===== config.mk =====
export PLATFORM = asap7
export DESIGN_NAME = uart_tx
export DESIGN_NICKNAME = d
export VERILOG_FILES = /design/src/rtl/uart_tx.sv
export SDC_FILE = /design/constraint.sdc
export NUM_CORES = 1
export LEC_CHECK = 0
export BUFFER_PORTS_ARGS = -buffer_cell BUFx2_ASAP7_75t_R
export CORE_MARGIN = 1.5
export CORE_UTILIZATION = 45
export CORNER = TC
export CTS_BUF_LIST = BUFx8_ASAP7_75t_R
export DETAILED_ROUTE_END_ITERATION = 6
export MAX_ROUTING_LAYER = M5
export PLACE_DENSITY = 0.79
export SETUP_SLACK_MARGIN = 10.0
export SYNTH_ARGS = -nofsm -noshare
export SYNTH_HDL_FRONTEND = slang
export SYNTH_SLANG_ARGS = --single-unit

===== constraint.sdc =====
# times in ps, capacitances in fF
create_clock -name clk -period 249 [get_ports clk]
set_input_delay 12.45 -clock clk [delete_from_list [all_inputs] [get_ports clk]]
set_output_delay 12.45 -clock clk [all_outputs]
set_load 3 [all_outputs]

===== src/rtl/uart_tx.sv =====
// rtl/uart_tx.sv - 8-N-1 UART transmitter, one byte per valid/ready handshake.
// Define UART_TX_PARITY_EN to insert an even parity bit (8-E-1).

module uart_tx #(
  parameter int CLOCK_FREQ = 50_000_000,
  parameter int BAUD_RATE  = 9600
) (
  input  logic       clk,
  input  logic       rst_n,
  input  logic [7:0] i_data,
  input  logic       i_data_valid,
  output logic       o_ready,
  output logic       o_uart_tx,
  output logic       o_tx_done
);

  localparam int MCNT_BAUD = CLOCK_FREQ / BAUD_RATE - 1;
  localparam int CNT_W     = (MCNT_BAUD > 0) ? $clog2(MCNT_BAUD + 1) : 1;
  localparam logic [CNT_W-1:0] MCNT = CNT_W'(MCNT_BAUD);

  typedef enum logic [2:0] {
    IDLE   = 3'd0,
    START  = 3'd1,
    DATA   = 3'd2,
`ifdef UART_TX_PARITY_EN
    PARITY = 3'd3,
`endif
    STOP   = 3'd4
  } state_t;

  state_t           state;
  logic [CNT_W-1:0] baud_cnt;
  logic [2:0]       bit_idx;
  logic [7:0]       shift_reg;
  logic             bit_end;

  assign bit_end = (baud_cnt == MCNT);

  always_ff @(posedge clk or negedge rst_n) begin
    if (!rst_n) begin
      state     <= IDLE;
      baud_cnt  <= '0;
      bit_idx   <= 3'd0;
      shift_reg <= 8'd0;
      o_uart_tx <= 1'b1;
      o_ready   <= 1'b1;
      o_tx_done <= 1'b0;
    end else begin
      o_tx_done <= 1'b0;
      case (state)
        IDLE: begin
          baud_cnt  <= '0;
          o_uart_tx <= 1'b1;
          o_ready   <= 1'b1;
          if (i_data_valid && o_ready) begin
            shift_reg <= i_data;
            bit_idx   <= 3'd0;
            state     <= START;
            o_ready   <= 1'b0;
            o_uart_tx <= 1'b0;
          end
        end
        START: begin
          if (bit_end) begin
            baud_cnt  <= '0;
            state     <= DATA;
            o_uart_tx <= shift_reg[0];
          end else begin
            baud_cnt <= baud_cnt + CNT_W'(1);
          end
        end
        DATA: begin
          if (bit_end) begin
            baud_cnt <= '0;
            if (bit_idx == 3'd7) begin
              bit_idx <= 3'd0;
`ifdef UART_TX_PARITY_EN
              state     <= PARITY;
              o_uart_tx <= ^shift_reg;
`else
              state     <= STOP;
              o_uart_tx <= 1'b1;
`endif
            end else begin
              bit_idx   <= bit_idx + 3'd1;
              o_uart_tx <= shift_reg[bit_idx + 3'd1];
            end
          end else begin
            baud_cnt <= baud_cnt + CNT_W'(1);
          end
        end
`ifdef UART_TX_PARITY_EN
        PARITY: begin
          if (bit_end) begin
            baud_cnt  <= '0;
            state     <= STOP;
            o_uart_tx <= 1'b1;
          end else begin
            baud_cnt <= baud_cnt + CNT_W'(1);
          end
        end
`endif
        STOP: begin
          if (bit_end) begin
            baud_cnt  <= '0;
            state     <= IDLE;
            o_ready   <= 1'b1;
            o_tx_done <= 1'b1;
          end else begin
            baud_cnt <= baud_cnt + CNT_W'(1);
          end
        end
        // Unreachable encodings recover to a quiet, ready line.
        default: begin
          state     <= IDLE;
          baud_cnt  <= '0;
          bit_idx   <= 3'd0;
          o_uart_tx <= 1'b1;
          o_ready   <= 1'b1;
        end
      endcase
    end
  end

endmodule


======== Word-level counts from Yosys, hierarchy flattened ========
Cells that the tools add are included.
word-level totals
  bits of input ports ..................... 11
  word-level logic and storage cells ...... 56
  output and inout bits ................... 3
  flip-flop bits (word level) ............. 30
operators by class
  magnitude comparators ................... 1
  add/subtract/negate cells ............... 2
  eq/ne operators ......................... 10
  muxes and demuxes ....................... 23
  bitwise gates (word level) .............. 3
  reduce and logical (&&, ||, !) cells .... 10
operator list
  operator                                            number
  2-to-1 mux 13 bit                                   2
  2-to-1 mux 3 bit                                    8
  adder 13 x 1 -> 13 bit, second input constant       1
  == test 13 bit, second input constant               1
  one-hot mux 3 bit (4 select lines)                  1
  inequality test 2 bit, second input constant        5
  one-hot mux 3 bit (3 select lines)                  1
  2-to-1 mux 1 bit                                    8
  == test 3 bit, second input constant                2
  AND reduction 3 bit                                 2
  AND reduction 5 bit                                 1
  < comparator 3 x 4 -> 1 bit, second input constant  1
  one-hot mux 1 bit (4 select lines)                  1
  AND reduction 2 bit                                 2
  OR reduction 2 bit                                  2
  adder 3 x 1 -> 3 bit, second input constant         1
  binary-select mux 1 bit (select 3 bit)              1
  == test 3 x 1 -> 1 bit, second input constant       1
  == test 3 x 2 -> 1 bit, second input constant       1
  logical NOT 3 bit                                   1
  inverter 1 bit                                      3
  one-hot mux 1 bit (3 select lines)                  1
  OR reduction 3 bit                                  1
  logical AND 1 bit                                   1

======== Longest topological paths before layout ========
Gate-level depths: netlist (run 1).
  depth in word-level cells ............... 6
  gate-level depth with buffers ........... 6

======== Worst setup path before layout (run 1) ========
No wires, ideal clock.
  path type ............................... reg2reg
  start point ............................. reg baud_cnt[0]
  end point ............................... reg baud_cnt[12]
  arrival ................................. 258.7 ps
  buffers on the path ..................... 0
  library setup time ...................... 18.7 ps
  path slack .............................. -28.4 ps
  cell stages (with the launch flop) ...... 6
  data required time ...................... 230.3 ps
  path through ............................ DFFASRHQNx1 OR4x2 OR4x1 OR3x1 XNOR2x1 AND2x4
between the ends
  longest elaborated chain between the ends .. 3
  elaborated cells on any way between the ends .. 4
RTL lines
  item                                                             line         source
  from (decl)                                                      32           logic [CNT_W-1:0] baud_cnt;
  from (signal assigned)                                           69           baud_cnt <= baud_cnt + CNT_W'(1);
  from (signal assigned)                                           89           baud_cnt <= baud_cnt + CNT_W'(1);
  from (signal assigned)                                           110          baud_cnt <= baud_cnt + CNT_W'(1);
  adder 13 x 1 -> 13 bit / == test 13 bit (equally long branches)  n/a
  2-to-1 mux 13 bit *                                              64, 73, 104
  2-to-1 mux 13 bit *                                              n/a
Mark *: on every way between the ends. The rest lies on a longest branch, timed or not.
A chain may end at the register's enable or synchronous reset.

======== Final worst setup path (run 1) ========
  start point ............................. reg baud_cnt[2]
  end point ............................... reg baud_cnt[10]
The elaborated chain is that of the path after synthesis.

==> qor.yml, run 1 <==
finalMaxSlewViolations: 0
setup_viol: 4
placed_area_um2: 29.15
htree_levels: 2
synth_cell_types: 28
antennaDiodeCount: 0
max_slew_margin_pct: 78.34
globalplace.congestion: 0.5091
grt_pass1_wl_um: 742
largest_register_ffs: 13
core_region_area_um2: 50.42
start_util_pct: 46.36
drcViolationCount: 0
area_growth_pct: 38.55
stdcell_count: 302
routedWlPerCell_um: 1.444
wl_um: 436
grt_max_degree: 19
setup_slack_ps: -2.821
dieArea_um2: 104.2
ios: 14
fin_crit_ps: 251.8
fin_area_um2: 32.38
nets: 260
via_count: 1789
worstPathCellList: "OR4x2 -> OR4x1 -> BUFx3 -> XOR2x2 -> AND2x2"
crit_arrival_ps: 281
yosysSeqAreaShare_pct: 48.66
grt_pass1_vias: 1636
cts_made_buffers: 5
p_per_area_mw_per_mm2: 18320
max_stage_delay_ps: 66
rows: 26
postSynthAreaPerCell_um2: 0.1470
firstDrtPassIters: 3
cp-start-kind: "flop"
drive_above_1_share_pct: 39.60
netlist_instances: 159
grt.total_usage_pct: 7.176
fmax_ghz: 3.971
tns_ps: -7.749
die-width_um: 10.21
layout_common_cells: "BUFx3, DFFASRHQNx1, TIEHIx1"
mostFrequentLayoutCell: "BUFx3"
cp-end-kind: "flop"
synthArstFlopShare_pct: 100.0
cts.clk_slew.worst_paths_ps: 13
crit_fanout: 3
io_buffer_count: 13
drt_iter0_markers: 26
worst_pin_slew_ps: 69.33
insertion_delay_ps: 46
die_h_um: 10.21
drtAntennaViolNets: 0
critPathKind: "reg2reg"
placed_cells: 275
mappedNetlistArea_um2: 23.37
cts_tree: "done"
required_ps: 278
hpwlAfterDp_um: 323.5
hold_viol_final: 0
finalClockSkew_ps: 1.820
grt_overflow_total: 0
cts_buffer_depth: 2
vias_per_cell: 5.924
violations: "setup timing"
p_leak_nw: 25.74
rsz0062_at_grt: "yes"
pre_cts_ws_ps: -3.616
fin_crit_sh_pct: 101.1
irDropWorstVdd_mv: 5.125
cts_root_buffer: "BUFx8"
ys.flop_type: "DFFASRHQNx1"
status: "finished with violations"
synth-seq-cells: 30
hold_ws_ps: 1.049
maxCapViolations: 0
cts_num_sinks: 30
yosys_warnings: 1
hold_class: "in2async"
cp_slowest_cell: "DFFASRHQNx1"
-- stage by stage --
stage | util (%) | power (mW)
floorplan | - | 0.3854
global placement | 57.81 | 0.4379
detailed placement | 57.81 | 0.4404
CTS | 63.36 | 0.5878
global route | 64.23 | 0.6151
finish | 64.23 | 0.5934
-- final timing paths --
check                                 startpoint  slack (ps)  cells past startpoint                        to
max                        baud_cnt[2]$_DFF_PN0_          -3                      5    baud_cnt[10]$_DFF_PN0_
min                                        rst_n           1                      3       o_tx_done$_DFF_PN0_
max reg2reg                baud_cnt[2]$_DFF_PN0_          -3                      5    baud_cnt[10]$_DFF_PN0_
min reg2reg                o_uart_tx$_DFFE_PN1P_          58                      1     o_uart_tx$_DFFE_PN1P_
max in group asynchronous                  rst_n         208                      3       o_ready$_DFFE_PN1P_
min in group clk                       i_data[5]           4                      3  shift_reg[5]$_DFFE_PN0P_
-- synth_stat cells (3+ instances only) --
cell type / count / area share, %
OAI21x1: 4 / 2.0
AND4x1: 3 / 1.3
OR2x2: 3 / 1.1
BUFx2: 3 / 0.94
INVx1: 13 / 2.4
NAND2x1: 16 / 6.0
XOR2x2: 4 / 2.7
OA21x2: 5 / 2.2
AOI21x1: 3 / 1.5
AO21x1: 14 / 5.2
NOR2x1: 7 / 2.6
AND2x2: 9 / 3.4
DFFASRHQNx1: 30 / 49
OR4x1: 6 / 2.6
OR3x1: 8 / 3.0
AND3x1: 15 / 5.6
-- layer usage --
metal | routed length (um) | part of all wire, % | vias up | GRT usage, %
M2 | 170 | 39 | 965 | 13.16
M4 | 38 | 8.7 | 15 | 1.035
M6 | 0 | 0 | 0 | -
M7 | 0 | 0 | - | -
M3 | 211 | 48 | 112 | 10.73
M1 | - | - | 697 | -
M5 | 16 | 3.7 | 0 | 1.939
-- repair_timing --
action / 4_1_cts / 5_1_grt
gates resized for setup: 4 / 4
setup endpoints to repair: 13 / 15
hold endpoints to repair: 20 / 0
pin swaps: 14 / 10
setup buffers: 7 / 2
hold buffers: 10 / 0
cloned: 0 / 0
-- worst max-delay path: cells and delay by family, from the launching register on --
kind / cells / cell delay (ps)
simple gates: 3 / 111
xor+xnor: 1 / 33
buf+inv: 1 / 24
flops: 1 / 66
-- report_power, final --
| group | total [mW] | internal [mW] | switching [mW] |
|---|---|---|---|
| Clock | 0.133 | 0.0831 | 0.0496 |
| Sequential | 0.185 | 0.156 | 0.0293 |
| Combinational | 0.275 | 0.142 | 0.133 |
-- layout make-up --
type / instances / area [um2]
Clock buffer: 6 / 1.050
Multi-Input combinational cell: 111 / 11.59
Sequential cell: 30 / 11.37
Clock inverter: 2 / 0.1021
Timing Repair Buffer: 58 / 4.855
Tap cell: 52 / 1.516
Fill cell: 268 / 18.04
Inverter: 13 / 0.5832
Tie cell: 30 / 1.312
-- logic make-up after synthesis --
| family | count (synthesis) | share of synthesized area [%] |
|---|---|---|
| AO/OA/AOI/OAI | 33 | 14.78 |
| XOR/XNOR | 6 | 4.180 |
| flip-flops | 30 | 48.66 |
| buffers and inverters | 17 | 3.743 |
| other | 1 | 0.1871 |
| AND/OR/NAND/NOR | 72 | 28.45 |
Power figures use the tool's default switching activity.
==> run 2, diff against run 1 <==
Settings changed: GPL_TIMING_DRIVEN set to 0, RECOVER_POWER set to 50.
==> qor.yml, run 2 (synthesized netlist as in run 1, its figures left out) <==
vias_per_cell: 6.021
io_buffer_count: 13
finalClockSkew_ps: 2.456
crit_fanout: 5
grt_overflow_total: 0
cp_slowest_cell: "DFFASRHQNx1"
dieArea_um2: 104.2
hold_viol_final: 0
cts_buffer_depth: 2
cts_num_sinks: 30
globalplace.congestion: 0.4910
p_leak_nw: 22.16
required_ps: 290
cp-end-kind: "flop"
cts.clk_slew.worst_paths_ps: 14
cts_made_buffers: 5
m2_usage_pct: 11.56
rsz0062_at_grt: "yes"
r2r_slack_ps: -14
max_slew_margin_pct: 58.33
fin_crit_ps: 263.4
critPathKind: "reg2reg"
tns_ps: -104.2
finalMaxSlewViolations: 0
path_buf_inv: 0
drt_iter0_markers: 23
timing.rr.start: "baud_cnt[4]$_DFF_PN0_"
total_power_uw: 562.2
reg2reg_to: "bit_idx[2]$_DFFE_PN0P_"
placed_area_um2: 27.12
p_per_area_mw_per_mm2: 18540
top_usage_layer: "M2"
hpwlAfterDp_um: 276.9
grt_pass1_wl_um: 685
wl_um: 417
use_m4_pct: 1.473
rows: 26
start_util_pct: 46.36
via_count: 1710
drcViolationCount: 0
r2r_cells: 5
drtAntennaViolNets: 0
stdcell_count: 284
die_h_um: 10.21
grt_pass1_vias: 1543
utilization_pct: 60.15
largest_register_ffs: 13
hold_class: "in2async"
crit_family: "simple AND/OR/NAND/NOR gates"
irDropWorstVdd_mv: 5.026
status: "finished with violations"
maxCapViolations: 0
layout_common_cells: "DFFASRHQNx1, TIEHIx1, BUFx2"
cts_tree: "done"
cp-start-kind: "flop"
drive_above_1_share_pct: 32.76
worst_pin_slew_ps: 133.3
core_region_area_um2: 50.42
routedWlPerCell_um: 1.468
placed_cells: 253
area_growth_pct: 29.76
cts_root_buffer: "BUFx8"
grt.total_usage_pct: 6.647
setup_slack_ps: -14.44
grtUsagem3_pct: 9.994
firstDrtPassIters: 3
ios: 14
die-width_um: 10.21
fin_area_um2: 30.33
htree_levels: 2
crit_arrival_ps: 304
worstPathCellList: "OR4x1 -> NOR3x1 -> AND4x1 -> XNOR2x2 -> AO22x1"
setup_viol: 13
fin_crit_sh_pct: 105.8
violations: "setup timing"
grt_max_degree: 31
antennaDiodeCount: 0
insertion_delay_ps: 46
max_stage_delay_ps: 74
fmax_ghz: 3.796
nets: 243
==> run 2: area by class of cell <==
| type | instances | area (um2) |
|---|---|---|
| clock buffer | 5 | 0.8748 |
| timing repair buffer | 37 | 3.033 |
| multi-input combinational | 111 | 11.17 |
| buffer | 4 | 0.3791 |
| tap | 52 | 1.516 |
| fill | 278 | 20.09 |
| tie | 30 | 1.312 |
| sequential | 30 | 11.37 |
| clock inverter | 2 | 0.08748 |
| inverter | 13 | 0.5832 |
==> run 2: repair_timing <==
| action | in CTS | in global routing |
|---|---|---|
| resized for setup | 4 | 4 |
| endpoints found under the hold margin | 36 | 0 |
| setup endpoints to repair | 22 | 23 |
| setup buffers | 10 | 5 |
| pin swaps | 11 | 6 |
| hold buffers | 9 | 0 |
==> run 2: how the worst max path moves through the flow <==
stage,start,end,slack (ps),depth (start not counted)
floorplan,baud_cnt[0]$_DFF_PN0_,baud_cnt[12]$_DFF_PN0_,-28,5
global placement,baud_cnt[0]$_DFF_PN0_,baud_cnt[12]$_DFF_PN0_,-38,5
detailed placement,baud_cnt[0]$_DFF_PN0_,baud_cnt[12]$_DFF_PN0_,-39,5
CTS,baud_cnt[4]$_DFF_PN0_,baud_cnt[12]$_DFF_PN0_,-15,5
global route,baud_cnt[4]$_DFF_PN0_,bit_idx[2]$_DFFE_PN0P_,-20,5
finish,baud_cnt[4]$_DFF_PN0_,bit_idx[2]$_DFFE_PN0P_,-14,5
==> run 2: stage by stage <==
stage / hold slack, ps / setup WS (ps)
2_1_floorplan: -14.22 / -27.90
3_3_place_gp: 36.98 / -38.44
3_5_place_dp: 37.49 / -39.32
4_1_cts: 4.058 / -14.74
5_1_grt: 4.221 / -20.20
6_report: 3.339 / -14.44
==> run 2: where the power goes <==
| part | switching, mW | internal [mW] |
|---|---|---|
| sequential | 0.0267 | 0.156 |
| combinational | 0.130 | 0.133 |
| clock | 0.0469 | 0.0695 |
==> run 2: routing by layer <==
layer	share of wire (%)	routed length, um
M7	0	0
M6	0	0
M5	4.1	17
M4	7.4	31
M3	50	209
M2	38	159
==> run 3, diff against run 2 <==
Settings changed: CORE_MARGIN 1.5 to 1, CTS_BUF_LIST BUFx8_ASAP7_75t_R to BUFx4_ASAP7_75t_R, SETUP_SLACK_MARGIN 10.0 to 40.0.
==> qor.yml, run 3 (synthesized netlist as in run 1, its figures left out) <==
ios: 14
max_stage_delay_ps: 70
maxCapViolations: 0
power_frac_comb_pct: 54.1
start_util_pct: 46.71
hold_class: "in2reg"
hpwlAfterDp_um: 260.9
critPathKind: "reg2reg"
area_growth_pct: 42.67
cts_num_sinks: 30
largest_register_ffs: 13
layout_common_cells: "BUFx2, DFFASRHQNx1, TIEHIx1"
crit_family: "simple AND/OR/NAND/NOR gates"
drcViolationCount: 0
finalClockSkew_ps: 3.106
placed_area_um2: 27.47
drt_iter0_markers: 33
internal_power_uw: 382.0
mostFrequentLayoutCell: "BUFx2"
die-width_um: 9.206
irDropWorstVdd_mv: 4.638
tns_ps: -64.58
path_buf_inv: 1
drive_above_1_share_pct: 44.19
grt_pass1_wl_um: 773
grt_overflow_total: 0
crit_arrival_ps: 303
via_count: 1923
crit_fanout: 3
grt_pass1_vias: 1670
rows: 26
cp_slowest_cell: "DFFASRHQNx1"
switchingPower_uw: 233.9
fin_crit_ps: 265.8
firstDrtPassIters: 3
cts_root_buffer: "BUFx4"
die_h_um: 9.206
wl_um: 490
max_slew_margin_pct: 62.52
insertion_delay_ps: 54
routedWlPerCell_um: 1.581
fin_crit_sh_pct: 106.7
antennaDiodeCount: 0
crit_end: "baud_cnt[10]$_DFF_PN0_"
status: "finished with violations"
wl_m3_um: 245
setup_slack_ps: -16.80
grt.total_usage_pct: 9.214
cp-start-kind: "flop"
p_leak_nw: 26.78
dr_wl_m4_um: 43
cts_buffer_depth: 2
violations: "setup timing"
drtAntennaViolNets: 0
cts_tree: "done"
r2r_slack_ps: -17
dieArea_um2: 84.75
p_per_area_mw_per_mm2: 18470
wl_m2_um: 183
worstSetupStartpoint: "baud_cnt[3]$_DFF_PN0_"
cts_made_buffers: 5
cts.clk_slew.worst_paths_ps: 20
fin_area_um2: 33.34
rsz0062_at_grt: "yes"
hold_viol_final: 0
setup_viol: 8
fmax_ghz: 3.762
seqPwrFrac_pct: 30.5
vias_per_cell: 6.203
finalMaxSlewViolations: 0
worst_pin_slew_ps: 119.9
io_buffer_count: 13
core_region_area_um2: 50.04
r2r_cells: 5
cp.depth: 5
switching_share_pct: 37.97
fill_cells: 241
hp-start: "i_data[2]"
timing.rr.start: "baud_cnt[3]$_DFF_PN0_"
grt_max_degree: 29
nets: 268
htree_levels: 2
reg2reg_to: "baud_cnt[10]$_DFF_PN0_"
p_clk_share_pct: 15.3
worstPathCellList: "OR4x2 -> OR4x1 -> BUFx3 -> XOR2x2 -> AND2x2"
globalplace.congestion: 0.5088
cp-end-kind: "flop"
required_ps: 286
[run 3: cell count changes in the layout (fill, tap and decap cells not counted), sizes merged]
cell,previous run,this run
BUF,46,72
[run 3: worst min path at each step]
stage                          endpoint  slack [ps]  cells after the start
2_1_floorplan       o_ready$_DFFE_PN1P_         -14                      0
3_3_place_gp   shift_reg[5]$_DFFE_PN0P_          37                      2
3_5_place_dp   shift_reg[5]$_DFFE_PN0P_          37                      2
4_1_cts        shift_reg[2]$_DFFE_PN0P_          10                      4
5_1_grt        shift_reg[1]$_DFFE_PN0P_          10                      4
6_report       shift_reg[2]$_DFFE_PN0P_          11                      4
[run 3: repair_timing]
item / 4_1_cts / 5_1_grt
hold buffers: 21 / 0
cloned: 0 / 1
endpoints found under the setup margin: 30 / 29
resized for setup: 11 / 10
endpoints found under the hold margin: 37 / 0
setup buffers: 21 / 6
pin swaps: 19 / 11
[run 3: layout make-up]
cell class / instances / area (um2) / share of cell area (%)
plain buffers: 4 / 0.6998 / 2.099
clock buffers: 6 / 0.6124 / 1.836
clock inverters: 2 / 0.1166 / 0.3498
inverters: 13 / 0.5978 / 1.793
multi-input cells: 111 / 11.87 / 35.59
flip-flops and latches: 30 / 11.37 / 34.11
well taps: 52 / 1.516 / 4.547
tie cells: 30 / 1.312 / 3.935
repair buffers: 62 / 5.249 / 15.74
[run 3: power groups by stage]
stage               Combinational [mW]  Clock [mW]  Sequential (mW)
finish                           0.334      0.0943            0.188
global route                     0.346      0.0988            0.190
CTS                              0.297      0.0944            0.185
detailed placement               0.240           0            0.187
global placement                 0.239           0            0.187
floorplan                        0.213           0            0.184
[run 3: stage by stage]
| stage | total power, mW | worst slack, ps | cells | utilization, % | hold slack (ps) |
|---|---|---|---|---|---|
| 6_report | 0.6159 | -16.80 | 310 | 66.64 | 10.62 |
| 5_1_grt | 0.6346 | -21.09 | 310 | 66.64 | 9.931 |
| 4_1_cts | 0.5763 | -11.34 | 303 | 64.36 | 10.33 |
| 3_5_place_dp | 0.4278 | -40.48 | 253 | 54.90 | 37.13 |
| 3_3_place_gp | 0.4265 | -39.38 | 253 | 54.90 | 36.96 |
| 2_1_floorplan | 0.3968 | -27.90 | 188 | - | -14.22 |
[run 3: metal layers]
metal	part of all wire, %	track usage, %	vias up
M1	-	-	714
M2	37	16.24	1070
M3	50	13.50	126
M4	8.8	2.045	13
M5	3.7	2.931	0
M6	0	-	0
M7	0	-	-
[run 3: tightest hold or removal path: cells and delay by family]
family                 cells  cell delay, ps
AO/OA/AOI/OAI              1              19
buffers and inverters      3              48
